===== config.mk =====
export PLATFORM = asap7
export DESIGN_NAME = bank_port_arbiter_flat
export DESIGN_NICKNAME = d
export VERILOG_FILES = /design/src/rtl/bank_port_arbiter_pkg.sv /design/src/rtl/bank_port_arbiter_if.sv /design/src/rtl/bank_port_arbiter_rr_pick.sv /design/src/rtl/bank_port_arbiter.sv /design/src/flat_wrapper.sv
export SDC_FILE = /design/constraint.sdc
export NUM_CORES = 1
export LEC_CHECK = 0
export ABC_AREA = 1
export ABC_CLOCK_PERIOD_IN_PS = 1470
export BUFFER_PORTS_ARGS = -buffer_cell BUFx4_ASAP7_75t_R
export CORE_MARGIN = 1
export CORE_UTILIZATION = 26
export CORNER = WC
export DETAILED_ROUTE_END_ITERATION = 16
export HOLD_SLACK_MARGIN = 15.0
export PLACE_DENSITY = 0.44
export SETUP_SLACK_MARGIN = 30.0
export SYNTH_ARGS = -nofsm -noshare
export SYNTH_HDL_FRONTEND = slang
export SYNTH_SLANG_ARGS = --single-unit

===== constraint.sdc =====
# times in ps, capacitances in fF
create_clock -name clk -period 1470 [get_ports clk]
set_clock_uncertainty 15 [all_clocks]
set_input_delay 73.5 -clock clk [delete_from_list [all_inputs] [get_ports clk]]
set_output_delay 73.5 -clock clk [all_outputs]
set_load 5 [all_outputs]

===== src/rtl/bank_port_arbiter_pkg.sv =====
// Shared widths, sizing helpers and kernel indexing for the bank port arbiter.
// Kernel k serves bank k/NPORTS, port k%NPORTS.
package bank_port_arbiter_pkg;

   localparam int DEF_NCONSUMERS = 8;
   localparam int DEF_NBANKS     = 4;
   localparam int DEF_NPORTS     = 2;
   localparam int DEF_MAX_WAIT   = 8;

   // Ceiling log2, never below 1 so single-entry fields keep a real bit.
   function automatic int clog2(input int n);
      int r;
      r = 0;
      for (int i = 0; i < 31; i++) begin
         if ((1 << i) < n) r = i + 1;
      end
      return (r < 1) ? 1 : r;
   endfunction

   localparam int CW = clog2(DEF_NCONSUMERS);
   localparam int BW = clog2(DEF_NBANKS);
   localparam int PW = clog2(DEF_NPORTS);

   function automatic int kernel_bank(input int k, input int nports);
      return k / nports;
   endfunction

   function automatic int kernel_port(input int k, input int nports);
      return k % nports;
   endfunction

   // Staggers the ports of one bank half a consumer ring apart.
   function automatic int pivot_init(input int k, input int nconsumers, input int nports);
      return (kernel_bank(k, nports) + kernel_port(k, nports) * (nconsumers / nports)) % nconsumers;
   endfunction

endpackage


===== src/rtl/bank_port_arbiter_if.sv =====
// Request/grant bundle between consumers (master) and the bank port arbiter (slave).
interface bank_port_arbiter_if #(
   parameter int NCONSUMERS = 8,
   parameter int NBANKS     = 4,
   parameter int NPORTS     = 2
);
   import bank_port_arbiter_pkg::*;

   localparam int NK     = NBANKS * NPORTS;
   localparam int CONS_W = clog2(NCONSUMERS);
   localparam int BANK_W = clog2(NBANKS);
   localparam int PORT_W = clog2(NPORTS);

   logic [NCONSUMERS-1:0]             req_valid;
   logic [NCONSUMERS-1:0][BANK_W-1:0] req_bank;
   logic [NCONSUMERS-1:0]             gnt;
   logic [NCONSUMERS-1:0][PORT_W-1:0] gnt_port;
   logic [NK-1:0]                     kernel_valid;
   logic [NK-1:0][CONS_W-1:0]         kernel_consumer;

   modport master (
      output req_valid, req_bank,
      input  gnt, gnt_port, kernel_valid, kernel_consumer
   );

   modport slave (
      input  req_valid, req_bank,
      output gnt, gnt_port, kernel_valid, kernel_consumer
   );

endinterface


===== src/rtl/bank_port_arbiter_rr_pick.sv =====
// Rotate-priority picker: first set bit of cand scanning upward from pivot, with wrap.
module rr_pick #(
   parameter int N = 8,
   parameter int W = 3
) (
   input  logic [N-1:0] cand,
   input  logic [W-1:0] pivot,
   output logic         found,
   output logic [W-1:0] idx
);

   logic [W-1:0] c;

   always_comb begin
      found = 1'b0;
      idx   = '0;
      c     = '0;
      for (int i = 0; i < N; i++) begin
         c = pivot + W'(i);
         if (!found && cand[c]) begin
            found = 1'b1;
            idx   = c;
         end
      end
   end

endmodule


===== src/rtl/bank_port_arbiter.sv =====
// Per-(bank,port) rotate-priority arbiter with staggered free-running pivots.
// Optional aged-first scheduling under BANK_PORT_ARBITER_STARVATION_GUARD_EN.
module bank_port_arbiter
   import bank_port_arbiter_pkg::*;
#(
   parameter int NCONSUMERS = DEF_NCONSUMERS,
   parameter int NBANKS     = DEF_NBANKS,
   parameter int NPORTS     = DEF_NPORTS
`ifdef BANK_PORT_ARBITER_STARVATION_GUARD_EN
   ,
   parameter int MAX_WAIT   = DEF_MAX_WAIT
`endif
) (
   input  logic               clk,
   input  logic               reset,
   bank_port_arbiter_if.slave bus
);

   localparam int NK     = NBANKS * NPORTS;
   localparam int CONS_W = clog2(NCONSUMERS);
   localparam int BANK_W = clog2(NBANKS);
   localparam int PORT_W = clog2(NPORTS);

   logic [CONS_W-1:0]                 rr_pivots [NK];
   logic [NCONSUMERS-1:0]             gnt_q, gnt_nxt;
   logic [NCONSUMERS-1:0][PORT_W-1:0] gnt_port_q, gnt_port_nxt;
   logic [NK-1:0]                     kv_q;
   logic [NK-1:0][CONS_W-1:0]         kc_q;
   logic [NK-1:0]                     pick_found;
   logic [NK-1:0][CONS_W-1:0]         pick_idx;
   logic [NCONSUMERS-1:0]             eligible;

   // A consumer granted last cycle sits out one cycle so it can drop or retarget.
   assign eligible = bus.req_valid & ~gnt_q;

`ifdef BANK_PORT_ARBITER_STARVATION_GUARD_EN
   localparam int WAIT_W = clog2(MAX_WAIT + 1);

   logic [WAIT_W-1:0]     wait_cnt [NCONSUMERS];
   logic [NCONSUMERS-1:0] aged;

   always_comb begin
      aged = '0;
      for (int c = 0; c < NCONSUMERS; c++) begin
         aged[c] = (wait_cnt[c] == WAIT_W'(MAX_WAIT));
      end
   end

   always_ff @(posedge clk or negedge reset) begin
      if (!reset) begin
         for (int c = 0; c < NCONSUMERS; c++) wait_cnt[c] <= '0;
      end else begin
         for (int c = 0; c < NCONSUMERS; c++) begin
            if (gnt_nxt[c] || !bus.req_valid[c])
               wait_cnt[c] <= '0;
            else if (eligible[c] && !aged[c])
               wait_cnt[c] <= wait_cnt[c] + WAIT_W'(1);
         end
      end
   end
`endif

   for (genvar k = 0; k < NK; k++) begin : g_kernel
      localparam int KB = kernel_bank(k, NPORTS);

      logic [NCONSUMERS-1:0] taken_in, taken_out, bank_hit, open, cand;
      logic                  found;
      logic [CONS_W-1:0]     idx;

      // Lower-index kernels claim consumers first; the taken mask ripples upward.
      if (k == 0) begin : g_first
         assign taken_in = '0;
      end else begin : g_chain
         assign taken_in = g_kernel[k-1].taken_out;
      end

      always_comb begin
         bank_hit = '0;
         for (int c = 0; c < NCONSUMERS; c++) begin
            bank_hit[c] = (bus.req_bank[c] == BANK_W'(KB));
         end
      end

      assign open = eligible & bank_hit & ~taken_in;

`ifdef BANK_PORT_ARBITER_STARVATION_GUARD_EN
      assign cand = |(open & aged) ? (open & aged) : open;
`else
      assign cand = open;
`endif

      rr_pick #(.N(NCONSUMERS), .W(CONS_W)) u_pick (
         .cand  (cand),
         .pivot (rr_pivots[k]),
         .found (found),
         .idx   (idx)
      );

      assign taken_out     = taken_in | (found ? (NCONSUMERS'(1) << idx) : '0);
      assign pick_found[k] = found;
      assign pick_idx[k]   = idx;
   end

   always_comb begin
      gnt_nxt      = '0;
      gnt_port_nxt = gnt_port_q;
      for (int k = 0; k < NK; k++) begin
         if (pick_found[k]) begin
            gnt_nxt[pick_idx[k]]      = 1'b1;
            gnt_port_nxt[pick_idx[k]] = PORT_W'(kernel_port(k, NPORTS));
         end
      end
   end

   always_ff @(posedge clk or negedge reset) begin
      if (!reset) begin
         gnt_q      <= '0;
         gnt_port_q <= '0;
         kv_q       <= '0;
         kc_q       <= '0;
         for (int k = 0; k < NK; k++) begin
            rr_pivots[k] <= CONS_W'(pivot_init(k, NCONSUMERS, NPORTS));
         end
      end else begin
         gnt_q      <= gnt_nxt;
         gnt_port_q <= gnt_port_nxt;
         kv_q       <= pick_found;
         kc_q       <= pick_idx;
         for (int k = 0; k < NK; k++) begin
            rr_pivots[k] <= rr_pivots[k] + CONS_W'(1);
         end
      end
   end

   assign bus.gnt             = gnt_q;
   assign bus.gnt_port        = gnt_port_q;
   assign bus.kernel_valid    = kv_q;
   assign bus.kernel_consumer = kc_q;

endmodule


===== src/flat_wrapper.sv =====
// flat-port wrapper written by rule: the top's interface ports become plain ports
module bank_port_arbiter_flat import bank_port_arbiter_pkg::*;
#(
   parameter int NCONSUMERS = DEF_NCONSUMERS,
   parameter int NBANKS     = DEF_NBANKS,
   parameter int NPORTS     = DEF_NPORTS

)
  (clk, reset, bus_req_valid, bus_req_bank, bus_gnt, bus_gnt_port, bus_kernel_valid, bus_kernel_consumer);
  bank_port_arbiter_if #(.NCONSUMERS(NCONSUMERS), .NBANKS(NBANKS), .NPORTS(NPORTS)) bus_i ();
  input  logic clk;
  input  logic reset;
  input wire logic [$bits(bus_i.req_valid)-1:0] bus_req_valid;
  input wire logic [$bits(bus_i.req_bank)-1:0] bus_req_bank;
  output wire logic [$bits(bus_i.gnt)-1:0] bus_gnt;
  output wire logic [$bits(bus_i.gnt_port)-1:0] bus_gnt_port;
  output wire logic [$bits(bus_i.kernel_valid)-1:0] bus_kernel_valid;
  output wire logic [$bits(bus_i.kernel_consumer)-1:0] bus_kernel_consumer;
  assign bus_i.req_valid = bus_req_valid;
  assign bus_i.req_bank = bus_req_bank;
  assign bus_gnt = bus_i.gnt;
  assign bus_gnt_port = bus_i.gnt_port;
  assign bus_kernel_valid = bus_i.kernel_valid;
  assign bus_kernel_consumer = bus_i.kernel_consumer;
  bank_port_arbiter #(.NCONSUMERS(NCONSUMERS), .NBANKS(NBANKS), .NPORTS(NPORTS)) u_core (.clk(clk), .reset(reset), .bus(bus_i));
endmodule

-- After elaboration in Yosys (flattened, before gate mapping)
Index checks and enable logic that the tools add are counted.
- register bits: 72
- output and inout bits: 48
- add/sub/neg operators: 56
- order comparisons: 80
- eq/ne operators: 24
- shift-type cells: 7
- multiplexer cells: 295
- bitwise gates (word level): 45
- reduce and logical (&&, ||, !) cells: 128
- operators with widths (cell ; count):
    3-bit by 4-bit < comparator with 1-bit output, second input constant ; 72
    1-bit binary-select mux with 3-bit select ; 64
    3-bit two-way mux ; 64
    8-bit two-way mux ; 23
    1-bit two-way mux ; 136
    8-bit OR ; 17
    8-bit AND ; 16
    3-bit adder, second input constant ; 32
    8-bit NOT ; 12
    1-bit logical AND ; 64
    1-bit zero test ; 56
    1-bit by 3-bit << shifter with 8-bit output, first input constant ; 7
    3-bit by 2-bit adder with 3-bit output, second input constant ; 16
    2-bit == test, second input constant ; 16
    3-bit by 1-bit adder with 3-bit output, second input constant ; 8
    1-bit demux with 3-bit select ; 8
    3-bit by 1-bit greater-or-equal comparator with 1-bit output, second input constant ; 8
    2-bit by 1-bit == test with 1-bit output, second input constant ; 8
    2-bit zero test ; 8

-- Logic depth before layout (Yosys ltp)
Gate-level depths: netlist (run 1).
- depth after elaboration: 235
- depth in mapped cells: 36
- gate-level depth less buffers: 35

-- Cells and area by module
From an unflattened synthesis (run 1), not the netlist that was laid out.
- cells, all modules: 1653
- area total of the unflattened synthesis: 196.291 um2
- by module, submodules not included (module ; instances ; cells each ; area each (um2) ; sequential area each (um2)):
    rr_pick ; 8 ; 141 ; 15.980 ; 0.000
    bank_port_arbiter ; 1 ; 525 ; 68.453 ; 27.294

-- Worst setup path after synthesis (run 1)
No wires, ideal clock.
- path type: reg2reg
- start: register u_core.rr_pivots[15] in the netlist's numbering
- end: register u_core.gnt_q[0], in the netlist u_core.bus.gnt[0]
- arrival time: 1081.8 ps
- setup slack: 334.8 ps
- stages on the path, launching flop included: 32
- period minus slack after synthesis: 1135.2 ps
- cell sequence: DFFASRHQNx1 BUFx10 INVx8 BUFx12f OAI21x1 NAND3x1 AOI21x1 NOR2x1 INVx1 NOR3x2 NAND3x1 NOR2x1 NAND2x1 NAND2x2 NOR2x2 AOI21x1 NOR2x1 OAI21x1 AOI21x1 NOR2x1 NOR3x1 NAND2x2 NOR2x2 NAND3x1 INVx2 NAND2x1 NAND2x1 NAND2x2 INVx5 NOR3x1 NOR2x1 NAND3x1
- word-level cells in the longest chain between the ends: 175
- elaborated cells on any way between the ends: 350
- classes of those cells: 7 x add/sub; 12 x order compare; 5 x shift; 215 x mux; 21 x bitwise; 90 x reduce/logical
- RTL lines (what ; line ; source):
    start, declared ; bank_port_arbiter.sv:24 ; logic [CONS_W-1:0] rr_pivots [NK];
    start signal, assigned by index ; bank_port_arbiter.sv:122 ; rr_pivots[k] <= CONS_W'(pivot_init(k, NCONSUMERS, NPORTS));
    start signal, assigned by index ; bank_port_arbiter.sv:130 ; rr_pivots[k] <= rr_pivots[k] + CONS_W'(1);
    branches (longest 23 deep; another with 3-bit by 1-bit adder with 3-bit output) ; -- ;
    3-bit two-way mux * ; bank_port_arbiter_rr_pick.sv:20 ; if (!found && cand[c]) begin
    named net u_core.g_kernel[2].idx[2] ; bank_port_arbiter.sv:68 ; logic [CONS_W-1:0] idx;
    1-bit by 3-bit << shifter with 8-bit output * ; bank_port_arbiter.sv:99 ; assign taken_out = taken_in | (found ? (NCONSUMERS'(1) << idx) : '0);
    8-bit two-way mux * ; bank_port_arbiter.sv:99 ;
    8-bit OR * ; bank_port_arbiter.sv:99 ;
    8-bit NOT * ; bank_port_arbiter.sv:84 ; assign open = eligible & bank_hit & ~taken_in;
    8-bit AND * ; bank_port_arbiter.sv:84 ;
    (+24 left out) ; -- ;
    named net u_core.g_kernel[3].idx[0] ; bank_port_arbiter.sv:68 ;
    (+115 left out) ; -- ;
    3-bit two-way mux ; bank_port_arbiter_rr_pick.sv:20 ;
    3-bit by 4-bit < comparator with 1-bit output (implied by the code) or 3-bit by 1-bit greater-or-equal comparator with 1-bit output (tied branches) ; bank_port_arbiter.sv:109 ; gnt_nxt[pick_idx[k]] = 1'b1;
    1-bit logical AND (implied by the code) ; bank_port_arbiter.sv:109 ;
    1-bit two-way mux (implied by the code) ; bank_port_arbiter.sv:109 ;
    1-bit demux with 3-bit select ; bank_port_arbiter.sv:109 ;
    8-bit OR (no source line) ; -- ;
    8-bit two-way mux * ; bank_port_arbiter.sv:108 ; if (pick_found[k]) begin
    named net u_core.gnt_nxt[0] ; bank_port_arbiter.sv:25 ; logic [NCONSUMERS-1:0] gnt_q, gnt_nxt;
    end signal, assigned ; bank_port_arbiter.sv:125 ; gnt_q <= gnt_nxt;
    end, declared ; bank_port_arbiter.sv:25 ;
Mark *: on every way through the listed nets, which the timed path passes. The select of a mux whose other input is x is not followed.

-- Worst setup path after layout (run 1)
- start: register u_core.rr_pivots[15] in the netlist's numbering
- end: register u_core.gnt_q[7], in the netlist u_core.bus.gnt[7]
- word-level cells in the longest chain between the ends: 175
- elaborated cells on any way between the ends: 350
- classes of those cells: 7 x add/sub; 12 x order compare; 5 x shift; 215 x mux; 21 x bitwise; 90 x reduce/logical
- RTL lines (what ; line):
    branches (longest 174 deep; another with 3-bit by 1-bit adder with 3-bit output) ; --
    8-bit two-way mux * ; bank_port_arbiter.sv:108
    named net u_core.gnt_nxt[7] ; bank_port_arbiter.sv:25
Marked as above.

==> results of run 1 <==
power breakdown:
part,total (mW),internal [mW],switching (mW)
clock,0.0443,0.0195,0.0248
combinational,0.232,0.0771,0.152
sequential,0.0615,0.0538,0.00746
layout make-up:
type                    instances  area, um2  share of cell area
multi-input cells            1411        156               0.710
flip-flops and latches         72       27.3               0.124
inverters                     286       13.5              0.0616
repair buffers                 98       9.55              0.0434
well taps                     258       7.52              0.0342
tie cells                      72       3.15              0.0143
clock buffers                   9       1.57             0.00716
clock inverters                 7       1.05             0.00478
placed cells by master, fill, tap and decap left out, drive strengths merged, types with 46 or more instances in the layout:
cell       Yosys  layout
NAND2        312     312
INV          286     292
NOR2         256     256
AOI21        249     249
OAI21        215     215
BUF           58     107
NAND3         91      91
DFFASRHQN     72      72
TIEHI          1      72
AO21          48      48
AND2          46      46
tightest hold or removal path, stage by stage:
cell	delay, ps
BUFx2_ASAP7_75t_R	19
BUFx2_ASAP7_75t_R	23
BUFx4_ASAP7_75t_R	58
final timing paths:
kind	depth (start not counted)	endpoint	slack [ps]	startpoint
hold / removal	3	u_core.rr_pivots[11]	36	reset
setup / recovery	32	u_core.bus.gnt[7]	96	u_core.rr_pivots[15]
hold reg to reg	0	u_core.rr_pivots[6]	75	u_core.rr_pivots[6]
min in group clk	0	u_core.rr_pivots[6]	75	u_core.rr_pivots[6]
max in group asynchronous	4	u_core.rr_pivots[12]	1210	reset
setup reg to reg	32	u_core.bus.gnt[7]	96	u_core.rr_pivots[15]
flip-flops by register name (all words and copies together) (netlist names):
name                        flops
u_core.rr_pivots               24
u_core.bus.gnt_port             8
u_core.bus.gnt                  8
u_core.bus.kernel_valid         8
u_core.bus.kernel_consumer     24
cells in the mapped netlist (all sizes together):
library cell and number:
AND2 46, AND3 40, AND4 4, AO21 48
AO221 2, AO32 1, AOI21 249, AOI211 6
AOI221 3, BUF 58, DFFASRHQN 72, INV 286
NAND2 312, NAND3 91, NOR2 256, NOR3 42
OA21 27, OA211 1, OAI21 215, OR2 9
OR3 26, OR4 2, TIEHI 1, XNOR2 7
XOR2 24
per-stage QoR:
| step | util | std cells | area (um2) | worst slack [ps] |
|---|---|---|---|---|
| finish | 0.283 | 2213 | 220 | 96.1 |
| CTS | 0.282 | 2207 | 219 | 102 |
| global placement | 0.279 | 2188 | 216 | 116 |
| global route | 0.283 | 2213 | 220 | 33.7 |
| detailed placement | 0.279 | 2188 | 216 | 105 |
| floorplan | - | 1899 | 206 | 335 |
kinds of logic (layout without fill, tap and decap cells):
| group | Yosys count | count (layout) |
|---|---|---|
| other cells | 1 | 72 |
| simple gates | 828 | 828 |
| compound gates | 552 | 552 |
| buf+inv | 344 | 400 |
| flops | 72 | 72 |
| xor+xnor | 31 | 31 |
layer usage:
metal	GRT usage	routed length, um	up-vias
M2	0.179	2370	8929
M6	0	0	0
M7	0	0	-
M4	0.0117	263	81
M5	0.0118	91	0
M3	0.164	2940	552
M1	-	-	6083
what timing repair did:
action,4_1_cts,5_1_grt
endpoints found under the hold margin,19,0
hold buffers,3,0
setup buffers,0,6
gates resized for setup,0,0
endpoints found under the setup margin,0,1
==> reports/qor_table.md, run 1 <==
| Quantity | This run | Unit |
|---|---|---|
| Number of unique standard cell types used by synthesis | 44 | - |
| DIE HEIGHT | 30.0 | um |
| Layout cell share with drive strength beyond 1 | 0.177 | - |
| Data required, critical path | 1512 | ps |
| Max-cap violations | 0 | - |
| Maximum number of pins on one net before global-route repair | 54 | - |
| Total global routing track utilization | 0.0763 | - |
| Sequential cell area fraction in the yosys report | 0.134 | - |
| Clock root cell | BUFx8_ASAP7_75t_R | - |
| Netlist area before placement | 203 | um2 |
| Unrepaired setup endpoints after global routing | no | - |
| Final slew viol count | 0 | - |
| Top achievable clock speed | 728 | MHz |
| Hold crit path type | in -> async | - |
| Initial DRC Count | 202 | - |
| Final setup violation count | 0 | - |
| Initial core utilization | 0.262 | - |
| Number of global-route vias before repair | 14,358 | - |
| Fin Setup TNS | 0 | ps |
| Number of fill cells | 3,762 | - |
| Average instance area after synthesis | 0.111 | um2 |
| Outcome | finished clean | - |
| Overall power after layout | 0.337 | mW |
| Number of register bits inferred by synthesis | 72 | - |
| Yosys synthesis warning count | 1 | - |
| Portion of synthesized cell area occupied by the leading cell type | 0.143 | - |
| Clock transition at path regs | 29 | ps |
| Std-Cell Core Area | 776 | um2 |
| Drt total wl | 5.67 | mm |
| Number of buffers on the longest clock path | 2 | - |
| Critical-path cell with the highest stage delay | DFFASRHQNx1_ASAP7_75t_R | - |
| Standby leakage power | 2680 | nW |
| First-pass GRT wire length | 8.39 | mm |
| Number of levels in the clock H-tree | 3 | - |
| Largest family of logic cells by synthesized area | simple AND/OR/NAND/NOR gates | - |
| Weighted congestion at the end of routability-driven global placement | 0.597 | - |
| Global route total overflow | 0 | - |
| Synth area leaders | AOI21x1_ASAP7_75t_R 14%, DFFASRHQNx1_ASAP7_75t_R 13%, OAI21x1_ASAP7_75t_R 12%, NAND2x1_ASAP7_75t_R 12%, NOR2x1_ASAP7_75t_R 10% | - |
| Library cell with the largest summed area after synthesis | AOI21x1_ASAP7_75t_R | - |
| Cell area power density | 1530 | nW/um2 |
| Data arrival time at the worst-slack endpoint | 1416 | ps |
| Final-report hold violation count | 0 | - |
| Detailed-route DRC error count | 0 | - |
| Slew HR | 0.176 | - |
| Minimum clock period after layout | 1374 | ps |
| Gate count of the mapped netlist | 1,828 | - |
| Sinks on Clock Net | 72 | - |
| Clock latency on the worst-skew pair | 87 | ps |
| Number of buffers created by CTS | 9 | - |
| Bufs and invs on worst path | 8 | - |
| Vias per inst | 7.07 | - |
| Detailed placer's ending HPWL | 4.81 | mm |
| Count of pins on the block boundary | 74 | - |
| Detail Route Antenna Nets | 0 | - |
| Final critical-path share of the clock period | 0.935 | - |
| Number of buffer cells added on primary ports | 73 | - |
| Largest stage delay, worst path | 145 | ps |
| XOR/XNOR Fraction of Synth Area | 0.0245 | - |
| Count of nets after finishing | 1,976 | - |
| Compound-Gate Fraction of Synth Area | 0.311 | - |
| Antenna Cells | 0 | - |
| Per-cell routed wire length | 2.56 | um |
| Most prevalent standard cell on the critical path | NAND2x1_ASAP7_75t_R | - |
| First-pass detailed-route iteration total | 4 | - |
| Horizontal extent of the die | 30.0 | um |
| Site Rows | 103 | - |
| Biggest fanout along the worst timing path | 15 | - |
| Share of synthesized cell area in and, or, nand and nor gates | 0.432 | - |
| Via total after detailed routing | 15,645 | - |
| Kind of capture point of the worst setup path | register | - |
| Critical path's top delay family | simple AND/OR/NAND/NOR gates | - |
| Kind of critical path | reg -> reg | - |
| Slew at the pin closest to its max-slew limit | 264 | ps |
| Worst hold-check slack | 35.8 | ps |
| Max rail drop VDD | 0.000559 | V |
| Area growth, synth to finish | 8.13 | % |
| Crit path launch type | register | - |
| Fraction of the mapped netlist area in adder cells | 0 | - |
| CTS tree | done | - |
| Die area | 898 | um2 |
Note: power is estimated with default switching activity, not from simulation.
==> run 2: changes to the inputs <==
CORE_ASPECT_RATIO = 0.6   (was unset)
CORE_UTILIZATION = 57   (was 26)
PLACE_DENSITY = 0.78   (was 0.44)
==> run 2 against run 1 <==
Against the previous run: worst setup slack got worse by 18 ps; design area decreased by 2.6%; clock-buffer cell count increased by 3; sequential power about the same; combinational power decreased by 2%; final cell count decreased by 7.4%; core utilization increased by 33 points; critical path depth decreased by 2; first-iteration DRC count increased by 48%; largest cell class unchanged.
==> reports/qor_table.md, run 2 (synthesis gave the netlist of run 1 again) <==
| Quantity | This run | Unit | Change |
|---|---|---|---|
| Via total after detailed routing | 16,159 | - | +3.3% |
| Final slew viol count | 0 | - | unchanged |
| Layout cell share with drive strength beyond 1 | 0.172 | - | -0.00466 |
| Switching pwr | 0.175 | mW | -4.8% |
| Top achievable clock speed | 719 | MHz | -1.3% |
| Utilization after layout | 0.614 | - | +0.331 |
| Largest stage delay, worst path | 139 | ps | -7 ps |
| Initial DRC Count | 298 | - | +48% |
| Crit path launch type | register | - |  |
| Horizontal extent of the die | 26.4 | um | -12% |
| First-pass detailed-route iteration total | 4 | - | unchanged |
| Total global routing track utilization | 0.134 | - | +0.0579 |
| Biggest fanout along the worst timing path | 16 | - | +1 |
| Clock transition at path regs | 26 | ps | -3 ps |
| Count of nets after finishing | 1,965 | - | -0.56% |
| Final setup violation count | 0 | - | unchanged |
| Global route total overflow | 0 | - | unchanged |
| Slew HR | 0.209 | - | +0.0324 |
| CTS resizes | 0 | - | unchanged |
| Clock root cell | BUFx8_ASAP7_75t_R | - |  |
| Number of fill cells | 1,918 | - | -49% |
| Detailed-route DRC error count | 0 | - | unchanged |
| Die area | 439 | um2 | -51% |
| DIE HEIGHT | 16.6 | um | -45% |
| Weighted congestion at the end of routability-driven global placement | 0.673 | - | +13% |
| Most prevalent standard cell on the critical path | NOR2x1_ASAP7_75t_R | - |  |
| Vias per inst | 7.88 | - | +11% |
| Power share of the sequential group | 0.186 | - | +0.004 |
| Number of buffers created by CTS | 9 | - | unchanged |
| Final worst setup slack | 78.5 | ps | -17.6 ps |
| Number of buffers on the longest clock path | 2 | - | unchanged |
| Outcome | finished clean | - |  |
| Length in cells of the worst reg-to-reg path | 30 | - | -6.3% |
| Internal power of the cells | 0.151 | mW | +0.35% |
| Critical-path cell with the highest stage delay | DFFASRHQNx1_ASAP7_75t_R | - |  |
| Worst hold-check slack | 27.8 | ps | -7.92 ps |
| Count of pins on the block boundary | 74 | - | unchanged |
| Per-cell routed wire length | 2.38 | um | -6.9% |
| Final-report hold violation count | 0 | - | unchanged |
| CTS tree | done | - |  |
| Data arrival time at the worst-slack endpoint | 1425 | ps | +9 ps |
| Leading cell type in the layout, fill and taps excluded | NAND2x1_ASAP7_75t_R | - |  |
| Maximum number of pins on one net before global-route repair | 41 | - | -24% |
| Buffer count from post-CTS setup fixing | 0 | - | unchanged |
| Combinational share of power | 0.691 | - | +0.004 |
| Number of levels in the clock H-tree | 3 | - | unchanged |
| Hold crit path type | in -> async | - |  |
| Clock latency on the worst-skew pair | 83 | ps | -4 ps |
| Kind of capture point of the worst setup path | register | - |  |
| Drt total wl | 4.89 | mm | -14% |
| Number of global-route vias before repair | 14,117 | - | -1.7% |
| Final critical-path share of the clock period | 0.947 | - | +0.0119 |
| Max-cap violations | 0 | - | unchanged |
| Antenna Cells | 0 | - | unchanged |
| First-pass GRT wire length | 7.55 | mm | -10% |
| Area growth, synth to finish | 5.34 | % |  |
| Switching fraction of total power | 0.533 | - | -0.0131 |
| Fin Setup TNS | 0 | ps | unchanged |
| Std-Cell Core Area | 349 | um2 | -55% |
| Slew at the pin closest to its max-slew limit | 253 | ps | -10.4 ps |
| Max rail drop VDD | 0.000572 | V | +2.3% |
| Data required, critical path | 1504 | ps | -8 ps |
| Site Rows | 53 | - | -49% |
| Cell area power density | 1540 | nW/um2 | about the same |
| Detailed placer's ending HPWL | 4.20 | mm | -13% |
| Standby leakage power | 2650 | nW | -0.89% |
| Number of buffer cells added on primary ports | 73 | - | unchanged |
| Clock power share | 0.123 | - | -0.008 |
| Sinks on Clock Net | 72 | - | unchanged |
| Initial core utilization | 0.583 | - | +0.321 |
| Post-Place Setup Slack | 98.0 | ps | -6.67 ps |
| Detail Route Antenna Nets | 0 | - | unchanged |
| Most frequent cells in the layout | 275 x NAND2x1_ASAP7_75t_R, 249 x AOI21x1_ASAP7_75t_R, 245 x INVx1_ASAP7_75t_R | - |  |
| Unrepaired setup endpoints after global routing | no | - |  |
| Kind of critical path | reg -> reg | - |  |
| Number of buffers added to fix hold violations after cts | 1 | - | -2 |
| Minimum clock period after layout | 1391 | ps | +17.6 ps |
run 2: cell types whose count changed in the layout (fill, tap and decap cells not counted), sizes merged:
cell	previous run	this run
INV	292	290
CKINVDC	1	0
BUF	107	99
run 2: critical path: cells and delay by family (launching register included):
family,cells,cell delay (ps)
buffers and inverters,4,156
and+or+nand+nor,18,667
xor gates and xnor gates,1,89
AOI/OAI and AO/OA,7,276
DFF,1,139
run 2: final cells by class:
class,count,area [um2],share of cell area
clock inverters,4,0.335,0.00157
clock buffers,12,2.00,0.00933
flip-flops and latches,72,27.3,0.127
multi-input cells,1411,156,0.729
well taps,106,3.09,0.0144
repair buffers,87,8.60,0.0402
tie cells,72,3.15,0.0147
inverters,286,13.5,0.0633
run 2: power groups by stage:
stage	Clock [mW]	Combinational, mW	Sequential (mW)
after floorplan	0	0.186	0.0600
after global placement	0	0.223	0.0623
after detailed placement	0	0.226	0.0624
after CTS	0.0409	0.226	0.0615
after global routing	0.0423	0.236	0.0620
final	0.0404	0.227	0.0612
run 2: through the flow:
stage                     area, um2  instances  power (mW)
after floorplan                 206       1899       0.246
after global placement          212       2033       0.286
after detailed placement        212       2033       0.288
after CTS                       214       2050       0.329
after global routing            214       2050       0.340
final                           214       2050       0.329
run 2: layer usage:
metal	wire length [um]	track usage	up-vias
M1	-	-	6060
M2	1930	0.354	8772
M3	2150	0.241	1223
M4	707	0.0431	100
M5	92	0.0183	4
M6	1	0	0
M7	0	0	-
run 2: path summary, 6_finish.rpt:
kind / startpoint / to / slack, ps
max: u_core.rr_pivots[15] / u_core.bus.gnt[0] / 79
min: reset / u_core.rr_pivots[17] / 28
max reg2reg: u_core.rr_pivots[15] / u_core.bus.gnt[0] / 79
min reg2reg: u_core.rr_pivots[0] / u_core.rr_pivots[0] / 79
max in group asynchronous: reset / u_core.rr_pivots[4] / 1216
min in group clk: u_core.rr_pivots[0] / u_core.rr_pivots[0] / 79
==> run 3: changes to the inputs <==
CORE_UTILIZATION = 38   (was 57)
PLACE_DENSITY = 0.57   (was 0.78)
==> run 3 against run 2 <==
Against the previous run: design area rose by 1.3%; global-route usage fell by 3.3 points; non-clock buffer count rose by 8; critical endpoint is now u_core.bus.gnt[2]; highest routed layer is now M5.
==> reports/qor_table.md, run 3 (synthesis gave the netlist of run 1 again) <==
| Quantity | This run | Unit | Change |
|---|---|---|---|
| DIE HEIGHT | 19.9 | um | +20% |
| Area growth, synth to finish | 6.67 | % |  |
| Initial core utilization | 0.383 | - | -0.201 |
| Maximum number of pins on one net before global-route repair | 38 | - | -7.3% |
| First-pass GRT wire length | 7.89 | mm | +4.5% |
| Count of pins on the block boundary | 74 | - | unchanged |
| Crit path launch type | register | - |  |
| Final setup violation count | 0 | - | unchanged |
| Sinks on Clock Net | 72 | - | unchanged |
| Detail Route Antenna Nets | 0 | - | unchanged |
| Drt total wl | 5.23 | mm | +7.1% |
| Hold crit path type | in -> async | - |  |
| Total global routing track utilization | 0.101 | - | -0.0333 |
| Final slew viol count | 0 | - | unchanged |
| Layout cell share with drive strength beyond 1 | 0.176 | - | +0.00339 |
| Antenna Cells | 0 | - | unchanged |
| Top achievable clock speed | 738 | MHz | +2.7% |
| Max rail drop VDD | 0.000527 | V | -8.0% |
| Final critical-path share of the clock period | 0.922 | - | -0.0250 |
| Critical-path cell with the highest stage delay | DFFASRHQNx1_ASAP7_75t_R | - |  |
| Number of buffers on the longest clock path | 2 | - | unchanged |
| Unrepaired setup endpoints after global routing | no | - |  |
| Die area | 634 | um2 | +45% |
| Outcome | finished clean | - |  |
| Clock latency on the worst-skew pair | 84 | ps | about the same |
| Data arrival time at the worst-slack endpoint | 1395 | ps | -30 ps |
| Most frequent cells in the layout | 275 x NAND2x1_ASAP7_75t_R, 249 x AOI21x1_ASAP7_75t_R, 245 x INVx1_ASAP7_75t_R | - |  |
| Global route total overflow | 0 | - | unchanged |
| Max-cap violations | 0 | - | unchanged |
| Kind of capture point of the worst setup path | register | - |  |
| Number of buffers created by CTS | 9 | - | unchanged |
| Final worst setup slack | 115 | ps | +36.8 ps |
| Largest stage delay, worst path | 168 | ps | +29 ps |
| Post-Place Setup Slack | 65.8 | ps | -32.2 ps |
| Slew at the pin closest to its max-slew limit | 246 | ps | -6.95 ps |
| Horizontal extent of the die | 31.9 | um | +21% |
| Std-Cell Core Area | 531 | um2 | +52% |
| Final-report hold violation count | 0 | - | unchanged |
| Initial DRC Count | 276 | - | -7.4% |
| Via total after detailed routing | 15,940 | - | -1.4% |
| Cell area power density | 1540 | nW/um2 | +0.33% |
| Data required, critical path | 1510 | ps | +7 ps |
| First-pass detailed-route iteration total | 4 | - | unchanged |
| Kind of critical path | reg -> reg | - |  |
| Number of buffer cells added on primary ports | 73 | - | unchanged |
| Number of global-route vias before repair | 13,825 | - | -2.1% |
| Number of levels in the clock H-tree | 3 | - | unchanged |
| Per-cell routed wire length | 2.47 | um | +3.7% |
| Standby leakage power | 2670 | nW | +0.71% |
| Minimum clock period after layout | 1355 | ps | -36.8 ps |
| Biggest fanout along the worst timing path | 16 | - | unchanged |
| Detailed-route DRC error count | 0 | - | unchanged |
| Count of nets after finishing | 1,973 | - | +0.41% |
| Worst hold-check slack | 27.4 | ps | -0.424 ps |
| Slew HR | 0.230 | - | +0.0217 |
| Fin Setup TNS | 0 | ps | unchanged |
| Site Rows | 66 | - | +25% |
| CTS tree | done | - |  |
| Detailed placer's ending HPWL | 4.48 | mm | +6.6% |
| Weighted congestion at the end of routability-driven global placement | 0.625 | - | -7.1% |
| Clock transition at path regs | 28 | ps | +2 ps |
| Utilization after layout | 0.408 | - | -0.206 |
| Clock root cell | BUFx8_ASAP7_75t_R | - |  |
| Leading cell type in the layout, fill and taps excluded | NAND2x1_ASAP7_75t_R | - |  |
| Vias per inst | 7.53 | - | -4.5% |
| Most prevalent standard cell on the critical path | NAND2x1_ASAP7_75t_R | - |  |
[run 3: cell types whose count changed in the layout (fill, tap and decap cells not counted), sizes merged]
cell | previous run | this run
INV | 290 | 289
CKINVDC | 0 | 1
BUF | 99 | 107
[run 3: area by class of cell]
cell class,instances,area (um2)
Multi-Input combinational cell,1411,156
Tap cell,166,4.84
Clock inverter,4,0.612
Tie cell,72,3.15
Timing Repair Buffer,95,9.16
Inverter,286,13.5
Sequential cell,72,27.3
Fill cell,2767,314
Clock buffer,12,2.13
[run 3: path summary, 6_finish.rpt]
path                                          start                       endpoint  slack (ps)  cells past startpoint
min in group clk                u_core.rr_pivots[0]            u_core.rr_pivots[0]          73                      0
worst min-delay path                          reset  u_core.bus.kernel_consumer[8]          27                      2
worst max register to register  u_core.rr_pivots[9]              u_core.bus.gnt[2]         115                     29
max in group asynchronous                     reset            u_core.rr_pivots[4]        1168                      3
worst max-delay path            u_core.rr_pivots[9]              u_core.bus.gnt[2]         115                     29
worst min register to register  u_core.rr_pivots[0]            u_core.rr_pivots[0]          73                      0
[run 3: metal layers]
metal,vias to the layer above,wire length (um),track usage
M1,6077,-,-
M2,8913,2370,0.273
M3,858,2290,0.180
M4,92,503,0.0272
M5,0,76,0.0101
M6,0,0,0
M7,-,0,0
[run 3: critical path, delay by kind of cell, from the launching register on]
family / cells / cell delay (ps)
flops: 1 / 168
buf+inv: 2 / 136
simple gates: 20 / 657
compound gates: 7 / 329
[run 3: through the flow]
step | instance area, um2 | std cells | total power [mW]
after floorplan | 206 | 1899 | 0.246
after global placement | 214 | 2097 | 0.290
after detailed placement | 214 | 2097 | 0.291
after CTS | 216 | 2114 | 0.336
after global routing | 217 | 2118 | 0.348
final | 217 | 2118 | 0.334
[run 3: report_power, final]
part / internal, mW / switching (mW) / leakage, nW / total, mW
clock: 0.0234 / 0.0212 / 47.4 / 0.0447
combinational: 0.0758 / 0.150 / 2460 / 0.228
sequential: 0.0539 / 0.00728 / 165 / 0.0613
[run 3: what timing repair did]
action	CTS	global route
hold buffers	1	0
endpoints found under the setup margin	0	15
setup buffers	0	4
gates resized for setup	0	0
hold endpoints to repair	14	0
